**src/rtl/stack_writer.sv**
```systemverilog
// Memory write sequencer for stores and 1/2/3-byte stack pushes.
// Emits one registered byte per clock and reports the updated stack pointer on the last write.
module stack_writer #(
    parameter int                    REG_WIDTH  = 8,
    parameter int                    ADDR_WIDTH = 16,
    parameter logic [ADDR_WIDTH-1:0] STACK_BASE = 16'h0100
) (
    input  logic                  phi1,
    input  logic                  reset,
    input  logic                  req,
    input  logic [1:0]            mode,
    input  logic [ADDR_WIDTH-1:0] addr_in,
    input  logic [REG_WIDTH-1:0]  data_in,
    input  logic [ADDR_WIDTH-1:0] pc_in,
    input  logic [REG_WIDTH-1:0]  sp_in,
    output logic                  busy,
    output logic                  done,
    output logic [ADDR_WIDTH-1:0] addr,
    output logic [REG_WIDTH-1:0]  data_out,
    output logic                  wr_en,
    output logic [REG_WIDTH-1:0]  sp_out,
    output logic                  sp_we
);

    typedef enum logic [1:0] {IDLE, WR0, WR1, WR2} state_t;
    typedef enum logic [1:0] {M_STORE, M_PUSH1, M_PUSH2, M_PUSH3} mode_t;

    state_t                r_state;
    state_t                w_state_next;
    mode_t                 r_mode;
    logic [ADDR_WIDTH-1:0] r_addr_l;
    logic [ADDR_WIDTH-1:0] r_pc_l;
    logic [REG_WIDTH-1:0]  r_data_l;
    logic [REG_WIDTH-1:0]  r_sp_l;

    logic [1:0]            w_last_idx;
    logic                  w_last;
    logic                  w_accept;

    mode_t                 w_src_mode;
    logic [ADDR_WIDTH-1:0] w_src_addr;
    logic [ADDR_WIDTH-1:0] w_src_pc;
    logic [REG_WIDTH-1:0]  w_src_data;
    logic [REG_WIDTH-1:0]  w_src_sp;
    logic [1:0]            w_src_last_idx;
    logic [1:0]            w_k;

    logic                  w_busy_n;
    logic                  w_done_n;
    logic                  w_wr_en_n;
    logic                  w_sp_we_n;
    logic [ADDR_WIDTH-1:0] w_addr_n;
    logic [REG_WIDTH-1:0]  w_data_n;
    logic [REG_WIDTH-1:0]  w_sp_out_n;

    assign w_last_idx = (r_mode == M_STORE) ? 2'd0 : 2'(r_mode) - 2'd1;
    assign w_last     = ((r_state == WR0) && (w_last_idx == 2'd0)) ||
                        ((r_state == WR1) && (w_last_idx == 2'd1)) ||
                         (r_state == WR2);
    // A request on the final byte's edge starts the next transaction with no idle cycle.
    assign w_accept   = req && ((r_state == IDLE) || w_last);

    always_ff @(posedge phi1 or posedge reset) begin
        if (reset) begin
            r_state <= IDLE;
        end else begin
            r_state <= w_state_next;
        end
    end

    always_comb begin
        w_state_next = r_state;
        if (w_accept) begin
            w_state_next = WR0;
        end else if ((r_state == IDLE) || w_last) begin
            w_state_next = IDLE;
        end else begin
            unique case (r_state)
                WR0:     w_state_next = WR1;
                WR1:     w_state_next = WR2;
                default: w_state_next = IDLE;
            endcase
        end
    end

    // Outputs are computed for the state being entered, then registered.
    always_comb begin
        w_src_mode     = w_accept ? mode_t'(mode) : r_mode;
        w_src_addr     = w_accept ? addr_in : r_addr_l;
        w_src_pc       = w_accept ? pc_in   : r_pc_l;
        w_src_data     = w_accept ? data_in : r_data_l;
        w_src_sp       = w_accept ? sp_in   : r_sp_l;
        w_src_last_idx = (w_src_mode == M_STORE) ? 2'd0 : 2'(w_src_mode) - 2'd1;
        w_k            = 2'd0;
        w_busy_n       = 1'b0;
        w_done_n       = 1'b0;
        w_wr_en_n      = 1'b0;
        w_sp_we_n      = 1'b0;
        w_addr_n       = '0;
        w_data_n       = '0;
        w_sp_out_n     = sp_out;
        if (w_state_next != IDLE) begin
            w_busy_n  = 1'b1;
            w_wr_en_n = 1'b1;
            unique case (w_state_next)
                WR0: begin
                    w_k = 2'd0;
                    if (w_src_mode == M_STORE) begin
                        w_addr_n = w_src_addr;
                    end else begin
                        w_addr_n = {STACK_BASE[ADDR_WIDTH-1:REG_WIDTH], w_src_sp};
                    end
                    if ((w_src_mode == M_STORE) || (w_src_mode == M_PUSH1)) begin
                        w_data_n = w_src_data;
                    end else begin
                        w_data_n = w_src_pc[ADDR_WIDTH-1 -: REG_WIDTH];
                    end
                end
                WR1: begin
                    w_k      = 2'd1;
                    w_addr_n = {STACK_BASE[ADDR_WIDTH-1:REG_WIDTH], w_src_sp - REG_WIDTH'(1)};
                    w_data_n = w_src_pc[REG_WIDTH-1:0];
                end
                default: begin
                    w_k      = 2'd2;
                    w_addr_n = {STACK_BASE[ADDR_WIDTH-1:REG_WIDTH], w_src_sp - REG_WIDTH'(2)};
                    w_data_n = w_src_data;
                end
            endcase
            if (w_k == w_src_last_idx) begin
                w_done_n = 1'b1;
                if (w_src_mode == M_STORE) begin
                    w_sp_out_n = w_src_sp;
                end else begin
                    w_sp_out_n = w_src_sp - (REG_WIDTH'(w_src_last_idx) + REG_WIDTH'(1));
                    w_sp_we_n  = 1'b1;
                end
            end
        end
    end

    always_ff @(posedge phi1 or posedge reset) begin
        if (reset) begin
            busy     <= 1'b0;
            done     <= 1'b0;
            wr_en    <= 1'b0;
            sp_we    <= 1'b0;
            addr     <= '0;
            data_out <= '0;
            sp_out   <= '1;
            r_mode   <= M_STORE;
            r_addr_l <= '0;
            r_pc_l   <= '0;
            r_data_l <= '0;
            r_sp_l   <= '0;
        end else begin
            busy     <= w_busy_n;
            done     <= w_done_n;
            wr_en    <= w_wr_en_n;
            sp_we    <= w_sp_we_n;
            addr     <= w_addr_n;
            data_out <= w_data_n;
            sp_out   <= w_sp_out_n;
            if (w_accept) begin
                r_mode   <= mode_t'(mode);
                r_addr_l <= addr_in;
                r_pc_l   <= pc_in;
                r_data_l <= data_in;
                r_sp_l   <= sp_in;
            end
        end
    end

endmodule

```
**config.mk**
```make
export PLATFORM = asap7
export DESIGN_NAME = stack_writer
export DESIGN_NICKNAME = d
export VERILOG_FILES = /design/src/rtl/stack_writer.sv
export SDC_FILE = /design/constraint.sdc
export NUM_CORES = 1
export LEC_CHECK = 0
export ABC_AREA = 1
export BUFFER_PORTS_ARGS = -buffer_cell BUFx2_ASAP7_75t_R
export CORE_MARGIN = 2
export CORE_UTILIZATION = 50
export CORNER = TC
export DETAILED_ROUTE_END_ITERATION = 10
export PLACE_DENSITY_LB_ADDON = 0.12
export SLEW_MARGIN = 20
export SYNTH_ARGS = -nofsm -noshare
export SYNTH_HDL_FRONTEND = slang
export SYNTH_SLANG_ARGS = --single-unit
```
**constraint.sdc**
```tcl
# times in ps, capacitances in fF
create_clock -name phi1 -period 450 [get_ports phi1]
set_input_delay 22.5 -clock phi1 [delete_from_list [all_inputs] [get_ports phi1]]
set_output_delay 22.5 -clock phi1 [all_outputs]
set_load 1 [all_outputs]
```
==> flow_summary.rst, run 1 <==
.. list-table::
   :header-rows: 1

   * - Metric
     - Value
   * - Summed negative setup slack over all endpoints
     - 0 ps
   * - Area share of xor/xnor cells in the synthesized design
     - 2.069%
   * - Length in cells of the worst reg-to-reg path
     - 15
   * - Via count of the first global-routing pass
     - 4,392
   * - Combinational family with the most area after synthesis
     - compound AO/OA/AOI/OAI gates
   * - DRT antenna net count
     - 0
   * - Most frequent standard cell in the layout excluding fill and tap cells
     - BUFx2_ASAP7_75t_R
   * - Pwr Total
     - between 1000 and 1500 uW
   * - Endpoint type of the worst setup path
     - register
   * - Half-perimeter wire length of the detailed placement result
     - 1.003 mm
   * - Worst Path Required
     - 496 ps
   * - Area of the core
     - 119.6 um^2
   * - H-tree Lvls
     - 3
   * - Delay of the slowest cell on the worst path
     - 74 ps
   * - Areal power density over the cells
     - 13,650 nW/um^2
   * - Mean cell area of the mapped netlist
     - between 0.1 and 0.15 um^2
   * - Commonest cells after routing, fill and taps aside
     - 172 x BUFx2_ASAP7_75t_R, 78 x DFFASRHQNx1_ASAP7_75t_R, 78 x TIEHIx1_ASAP7_75t_R
   * - Cell breakdown of the critical path
     - INVx2, NOR2x1, NAND2x2, NAND3x2, BUFx12f, NOR2x2, NOR2x1, NAND2x1, AND2x2, FAx1, INVx1, AOI21x1, AND3x1, XOR2x2, AOI21x1
   * - GPL Wtd Cong
     - 0.5559
   * - Flop and latch count out of synthesis
     - 78
   * - Floorplan row count
     - 40
   * - Detailed Routing Iterations Pass 1
     - 3
   * - Share of cells above drive strength 1
     - 35.87%
   * - Type of the worst min-delay path
     - in2reg
   * - Clock latency on the worst-skew pair
     - 64 ps
   * - Crit path max-delay cell type
     - DFFASRHQNx1_ASAP7_75t_R
   * - Worst Setup Path Type
     - reg2reg
   * - Antenna Cells
     - 0
   * - Crit path buffers/inverters
     - 3
   * - Dominant delay contributor by cell family on the critical path
     - simple AND/OR/NAND/NOR gates
   * - Largest net degree at the start of global routing
     - 81
   * - Pins over their slew limit
     - 0
   * - Switching power as a share of total power
     - between 40% and 50%
   * - Clock Power Share
     - 12.0%
   * - Slew at the pin closest to its max-slew limit
     - roughly 210 ps
   * - Reported leakage power
     - 0.05143 uW
   * - Max FO, Critical Path
     - 23
   * - Sinks on the clock net
     - 78
   * - Detailed Route WL
     - between 1 and 1.5 mm
   * - Fmax
     - 2.305 GHz
   * - Remaining DRCs
     - 0
   * - Die area
     - between 200 and 250 um^2
   * - Register-to-register path setup slack
     - ~16 ps
   * - Fin crit period
     - 433.8 ps
   * - Clock-pin slew of the registers on the worst-case setup and hold paths
     - between 20 and 30 ps
   * - Area of all placed cells without fillers
     - 81.43 um^2
   * - Share of the core filled with cells in the final layout
     - 68.11%
   * - Switching pwr
     - 471.6 uW
   * - Post-placement cell area
     - 73.45 um^2
   * - RSZ-0062 raised after global routing
     - false
   * - Reg power frac
     - 32.3%
   * - Max Root-Sink Buffers
     - 2
   * - Start point of the worst hold path
     - req
   * - Startpoint Class
     - register
   * - Share of synthesized area occupied by flip-flops and latches
     - a little under half
   * - Die outline height
     - 15.14 um
   * - Number of DRC violations after detailed-routing iteration 0
     - 88
   * - Fin Clk Skew
     - 4.723 ps
   * - Synthesized-area fraction occupied by and/or/nand/nor cells
     - 20.12%
   * - Die boundary width
     - 15.14 um
   * - DR vias/cell
     - 5.970
   * - Routed len/inst
     - 1.780 um
   * - Critical path arrival
     - 480 ps
   * - Num ports
     - 89
   * - Clock tree from TritonCTS
     - done
   * - Period utilisation layout
     - 96.40%
   * - Critical R2R Launch
     - r_state[0]$_DFF_PP0_
   * - Number of warnings issued by yosys
     - 1
   * - Area growth syn-to-layout
     - 31.29%
   * - Fin. Hold Viols
     - 0
   * - Post-layout nets
     - roughly 750
   * - Total number of vias
     - 4,639
   * - Fraction of the mapped netlist area in compound gates
     - between 20% and 30%
   * - Count of final setup violators
     - 0
   * - Cell at the root of the clock tree
     - BUFx4_ASAP7_75t_R
   * - First-pass GRT wire length
     - ~2.2 mm
   * - Total internal power
     - roughly 640 uW
   * - Endpoint of the worst-slack reg-to-reg timing path
     - sp_out[6]$_DFFE_PP1P_
   * - Max cap viols
     - 0
   * - Hold Crit Depth
     - 2
   * - Starting Density
     - 51.88%
   * - Peak supply drop
     - slightly below 8000 uV
   * - Number of buffers created by CTS
     - 9
   * - Status
     - completed
   * - Post-synthesis cell type count
     - 27
   * - Cell Area, Synth
     - 62.02 um^2
   * - Cell count after synthesis
     - roughly 440
   * - Overflow left after global routing
     - 0
   * - Hold Path End
     - r_state[0]$_DFF_PP0_
   * - Input/output buffers
     - 88
   * - Total GRT Usage
     - 7.365%
   * - Synthesized-area fraction occupied by adder cells
     - 0.3291%
   * - Worst slew margin relative to its limit
     - about a third
   * - Combinational share of power
     - a little under three fifths
-- state kept, by name, summed over array words and instances (netlist names) --
| signal | flops |
|---|---|
| wr_en | 1 |
| r_addr_l | 7 |
| done | 1 |
| addr | 16 |
| data_out | 8 |
| r_data_l | 8 |
| sp_we | 1 |
| r_sp_l | 8 |
| r_mode | 2 |
| sp_out | 8 |
| r_state | 2 |
| r_pc_l | 16 |
-- synth_stat cells (all sizes together) --
cell        n  area [um^2]
NAND3       4       0.9040
AO21       57        4.986
OAI21      19        2.216
AOI22       2       0.2916
BUF        22        1.852
AND2       12        1.050
DFFASRHQN  78        29.57
AOI21      35        4.082
AND3        9       0.7873
NOR3        2       0.3208
TIEHI       1      0.04374
OA21       15        1.531
OR3         2       0.1750
AO221       1       0.1458
XOR2        8        1.283
FA          1       0.2041
INV        74        3.339
NOR2       76        6.882
NAND2      25        2.362
-- logic make-up (layout without fill, tap and decap cells) --
group                    Yosys count  in the layout
buffers and inverters             96            273
other                              1             78
AND/OR/NAND/NOR                  130            130
XOR/XNOR                           8              8
AO/OA/AOI/OAI                    129            129
adder cells (fa/ha/maj)            1              1
flip-flops                        78             78
-- worst max-delay path by stage --
stage / from / to / slack [ps] / cells after the start
after global routing: r_state[0]$_DFF_PP0_ / sp_out[6]$_DFFE_PP1P_ / 1 / 15
after floorplan: r_mode[1]$_DFF_PP0_ / sp_out[6]$_DFFE_PP1P_ / 14 / 14
after global placement: r_state[0]$_DFF_PP0_ / sp_out[6]$_DFFE_PP1P_ / 20 / 15
final: r_state[0]$_DFF_PP0_ / sp_out[6]$_DFFE_PP1P_ / 16 / 15
after CTS: r_state[0]$_DFF_PP0_ / sp_out[6]$_DFFE_PP1P_ / 11 / 15
after detailed placement: r_state[0]$_DFF_PP0_ / sp_out[6]$_DFFE_PP1P_ / 14 / 15
-- worst reg2reg max path: stages, from the launching register on --
cell	delay, ps
DFFASRHQNx1_ASAP7_75t_R	74
INVx2_ASAP7_75t_R	20
NOR2x1_ASAP7_75t_R	20
NAND2x2_ASAP7_75t_R	16
NAND3x2_ASAP7_75t_R	24
BUFx12f_ASAP7_75t_R	30
NOR2x2_ASAP7_75t_R	19
NOR2x1_ASAP7_75t_R	27
NAND2x1_ASAP7_75t_R	19
AND2x2_ASAP7_75t_R	26
FAx1_ASAP7_75t_R	20
INVx1_ASAP7_75t_R	15
AOI21x1_ASAP7_75t_R	24
AND3x1_ASAP7_75t_R	38
XOR2x2_ASAP7_75t_R	31
AOI21x1_ASAP7_75t_R	11
-- stage by stage --
stage	setup WS, ps	hold WS, ps	cells
2_1_floorplan	13.78	24.84	520
3_3_place_gp	19.80	42.15	677
3_5_place_dp	14.10	42.30	677
4_1_cts	11.34	0.08053	771
5_1_grt	1.215	0.07898	777
6_report	16.20	3.875	777
-- power groups by stage --
stage	Clock [uW]	Sequential, uW	Combinational, uW
floorplan	0	361	507
global placement	0	364	600
detailed placement	0	365	604
CTS	134	359	617
global route	142	363	653
finish	133	359	620
-- per-layer routing --
layer	global-route usage [%]	routed length (um)	share of wire, %	vias to the layer above
M1	-	-	-	1802
M3	13.72	637	46	263
M4	2.935	161	12	51
M2	17.10	533	39	2523
M6	0	0	0	0
M7	0	0	0	-
M5	2.527	50	3.6	0
-- cell type report --
class / count / area [um^2]
Timing Repair Buffer: 183 / 13.81
Fill cell: 644 / 38.13
Clock buffer: 12 / 1.371
Multi-Input combinational cell: 268 / 27.22
Tap cell: 80 / 2.333
Clock inverter: 4 / 0.3499
Tie cell: 78 / 3.412
Inverter: 74 / 3.368
Sequential cell: 78 / 29.57
-- timing repair --
item | CTS | global route
resized for setup | 0 | 2
setup buffers | 0 | 1
endpoints found under the setup margin | 0 | 4
hold buffers | 78 | 5
endpoints found under the hold margin | 43 | 5
No activity file was read; power rests on OpenSTA's default activity.
==> run 2, diff against run 1 <==
Settings changed: PLACE_DENSITY set to 0.77, PLACE_DENSITY_LB_ADDON 0.12 to not set.
==> run 2 against run 1 <==
  * Total power barely moved
  * Critical path depth did not move
  * Sequential share of layout area rose by 0.10 points
  * Cell area fell by 0.29%
  * Core utilization fell by 0.20 points
==> flow_summary.rst, run 2 (synthesized netlist as in run 1, its figures left out) <==
.. list-table::
   :header-rows: 1

   * - Metric
     - Value
   * - Status
     - completed
   * - Wire length on M3
     - 662 um (+3.9%)
   * - Number of buffers created by CTS
     - 9 (unchanged)
   * - Fin Clk Skew
     - 3.939 ps (-0.7841 ps)
   * - Count of final setup violators
     - 0 (unchanged)
   * - Commonest cells after routing, fill and taps aside
     - 168 x BUFx2_ASAP7_75t_R, 78 x DFFASRHQNx1_ASAP7_75t_R, 78 x TIEHIx1_ASAP7_75t_R
   * - Peak supply drop
     - 5667 uV (-27%)
   * - DR vias/cell
     - 6.014 (+0.73%)
   * - Via count of the first global-routing pass
     - 4,516 (+2.8%)
   * - Largest net degree at the start of global routing
     - 81 (unchanged)
   * - Leading registers by flop count
     - addr: 16 flops, r_pc_l: 16 flops
   * - First-pass GRT wire length
     - 2.223 mm (+1.0%)
   * - Detailed Route WL
     - 1.380 mm (-0.22%)
   * - Number of DRC violations after detailed-routing iteration 0
     - 118 (+34%)
   * - Die boundary width
     - 15.14 um (unchanged)
   * - Worst Setup Path Type
     - reg2reg
   * - Floorplan row count
     - 40 (unchanged)
   * - Remaining DRCs
     - 0 (unchanged)
   * - Most frequent standard cell in the layout excluding fill and tap cells
     - BUFx2_ASAP7_75t_R
   * - Placed cell count
     - 678 (+0.15%)
   * - Area of all placed cells without fillers
     - 81.20 um^2 (-0.29%)
   * - Post-layout nets
     - 744 (-0.27%)
   * - Starting Density
     - 51.88% (unchanged)
   * - Pins over their slew limit
     - 0 (unchanged)
   * - Die area
     - 229.1 um^2 (unchanged)
   * - Slew at the pin closest to its max-slew limit
     - 194.2 ps (-17.41 ps)
   * - Num ports
     - 89 (unchanged)
   * - Pre-CTS worst setup slack
     - 12.10 ps (-1.996 ps)
   * - Final-layout fill cell count
     - 593 (-7.9%)
   * - Sinks on the clock net
     - 78 (unchanged)
   * - Type of the worst min-delay path
     - in2reg
   * - Count of placed standard cells in the final layout, fillers left out
     - 775 (-0.26%)
   * - Antenna Cells
     - 0 (unchanged)
   * - Half-perimeter wire length of the detailed placement result
     - 1.023 mm (+2.0%)
   * - H-tree Lvls
     - 3 (unchanged)
   * - Clock tree from TritonCTS
     - done
   * - GPL Wtd Cong
     - 0.6019 (+8.3%)
   * - Max Root-Sink Buffers
     - 2 (unchanged)
   * - Endpoint type of the worst setup path
     - register
   * - Fin crit period
     - 431.1 ps (-2.733 ps)
   * - RSZ-0062 raised after global routing
     - false
   * - Reported leakage power
     - 0.05116 uW (-0.54%)
   * - Summed negative setup slack over all endpoints
     - 0 ps (unchanged)
   * - Input/output buffers
     - 88 (unchanged)
   * - Cell at the root of the clock tree
     - BUFx4_ASAP7_75t_R
   * - M2 wire length
     - 492 um (-7.7%)
   * - Fmax
     - 2.320 GHz (+0.63%)
   * - M4 layer wire length in the routed design
     - 165 um (+2.5%)
   * - Clock-pin slew of the registers on the worst-case setup and hold paths
     - 25 ps (about the same)
   * - Routed len/inst
     - 1.781 um (about the same)
   * - Die outline height
     - 15.14 um (unchanged)
   * - Detailed Routing Iterations Pass 1
     - 2 (-1)
   * - Share of cells above drive strength 1
     - 35.68% (-0.18 points)
   * - Post-CTS sizing
     - 0 (unchanged)
   * - Worst slew margin relative to its limit
     - 39.32% (+5.4 points)
   * - Total GRT Usage
     - 7.432% (+0.067 points)
   * - Areal power density over the cells
     - 13,700 nW/um^2 (+0.34%)
   * - Overflow left after global routing
     - 0 (unchanged)
   * - Area growth syn-to-layout
     - 30.91%
   * - Total number of vias
     - 4,661 (+0.47%)
   * - Startpoint Class
     - register
   * - Max cap viols
     - 0 (unchanged)
   * - DRT antenna net count
     - 0 (unchanged)
   * - Share of the core filled with cells in the final layout
     - 67.91% (-0.20 points)
   * - Final worst slack
     - 18.93 ps (+2.733 ps)
   * - Fin. Hold Viols
     - 0 (unchanged)
   * - Post-placement cell area
     - 73.54 um^2 (+0.12%)
   * - Area of the core
     - 119.6 um^2 (unchanged)
   * - Clock latency on the worst-skew pair
     - 64 ps (about the same)
   * - Worst Path Required
     - 496 ps (about the same)
   * - Critical path arrival
     - 477 ps (-3 ps)
   * - Max FO, Critical Path
     - 8 (-65%)
   * - Period utilisation layout
     - 95.79% (-0.61 points)
run 2: cell count changes in the layout (fill, tap and decap cells not counted):
cell                 previous run  this run
BUFx2_ASAP7_75t_R             172       168
BUFx6f_ASAP7_75t_R              2         3
BUFx3_ASAP7_75t_R               9        11
BUFx12f_ASAP7_75t_R             1         0
run 2: what timing repair did:
item                       CTS  global route
hold buffers                78             1
hold endpoints to repair    61             1
setup endpoints to repair    0             6
setup buffers                0             2
run 2: stage by stage:
step                      hold WS (ps)  total power [uW]
final                            5.163              1112
after global routing             1.681              1157
after CTS                      0.04784              1112
after detailed placement         42.30             970.9
after global placement           42.19             962.7
after floorplan                  24.84             868.0
run 2: layout make-up:
cell class / count / area (um^2) / area share (%)
Clock buffer: 12 / 1.371 / 1.688
Clock inverter: 4 / 0.3499 / 0.4310
Inverter: 74 / 3.368 / 4.148
Multi-Input combinational cell: 268 / 27.22 / 33.52
Sequential cell: 78 / 29.57 / 36.42
Tap cell: 80 / 2.333 / 2.873
Tie cell: 78 / 3.412 / 4.202
Timing Repair Buffer: 181 / 13.57 / 16.72
run 2: where the power goes:
part,internal (uW),switching [uW],leakage (uW)
Clock,59.2,73.4,0.00210
Combinational,265,357,0.0358
Sequential,317,41.1,0.0132
run 2: worst paths after layout:
kind	startpoint	depth (start not counted)	slack (ps)	to
worst min register to register	r_data_l[3]$_DFF_PP0_	1	57	r_data_l[3]$_DFF_PP0_
worst max-delay path	r_state[0]$_DFF_PP0_	15	19	sp_out[6]$_DFFE_PP1P_
worst min-delay path	sp_in[3]	4	5	addr[3]$_DFF_PP0_
min in group asynchronous	reset	3	9	addr[13]$_DFF_PP0_
worst max register to register	r_state[0]$_DFF_PP0_	15	19	sp_out[6]$_DFFE_PP1P_
max in group asynchronous	reset	4	317	r_sp_l[7]$_DFF_PP0_
run 2: worst max-delay path: stages (launching register included):
cell and delay [ps]:
DFFASRHQNx1_ASAP7_75t_R 70, INVx2_ASAP7_75t_R 19, NOR2x1_ASAP7_75t_R 20, NAND2x2_ASAP7_75t_R 16, NAND3x2_ASAP7_75t_R 27, BUFx3_ASAP7_75t_R 35, NOR2x2_ASAP7_75t_R 12, NOR2x1_ASAP7_75t_R 26
NAND2x1_ASAP7_75t_R 19, AND2x2_ASAP7_75t_R 26, FAx1_ASAP7_75t_R 20, INVx1_ASAP7_75t_R 15, AOI21x1_ASAP7_75t_R 25, AND3x1_ASAP7_75t_R 38, XOR2x2_ASAP7_75t_R 31, AOI21x1_ASAP7_75t_R 12
run 2: layer usage:
layer | part of all wire, % | global-route usage [%]
M2 | 36 | 16.25
M5 | 4.3 | 2.720
M6 | 0 | 0
M3 | 48 | 14.96
M7 | 0 | 0
M4 | 12 | 2.420
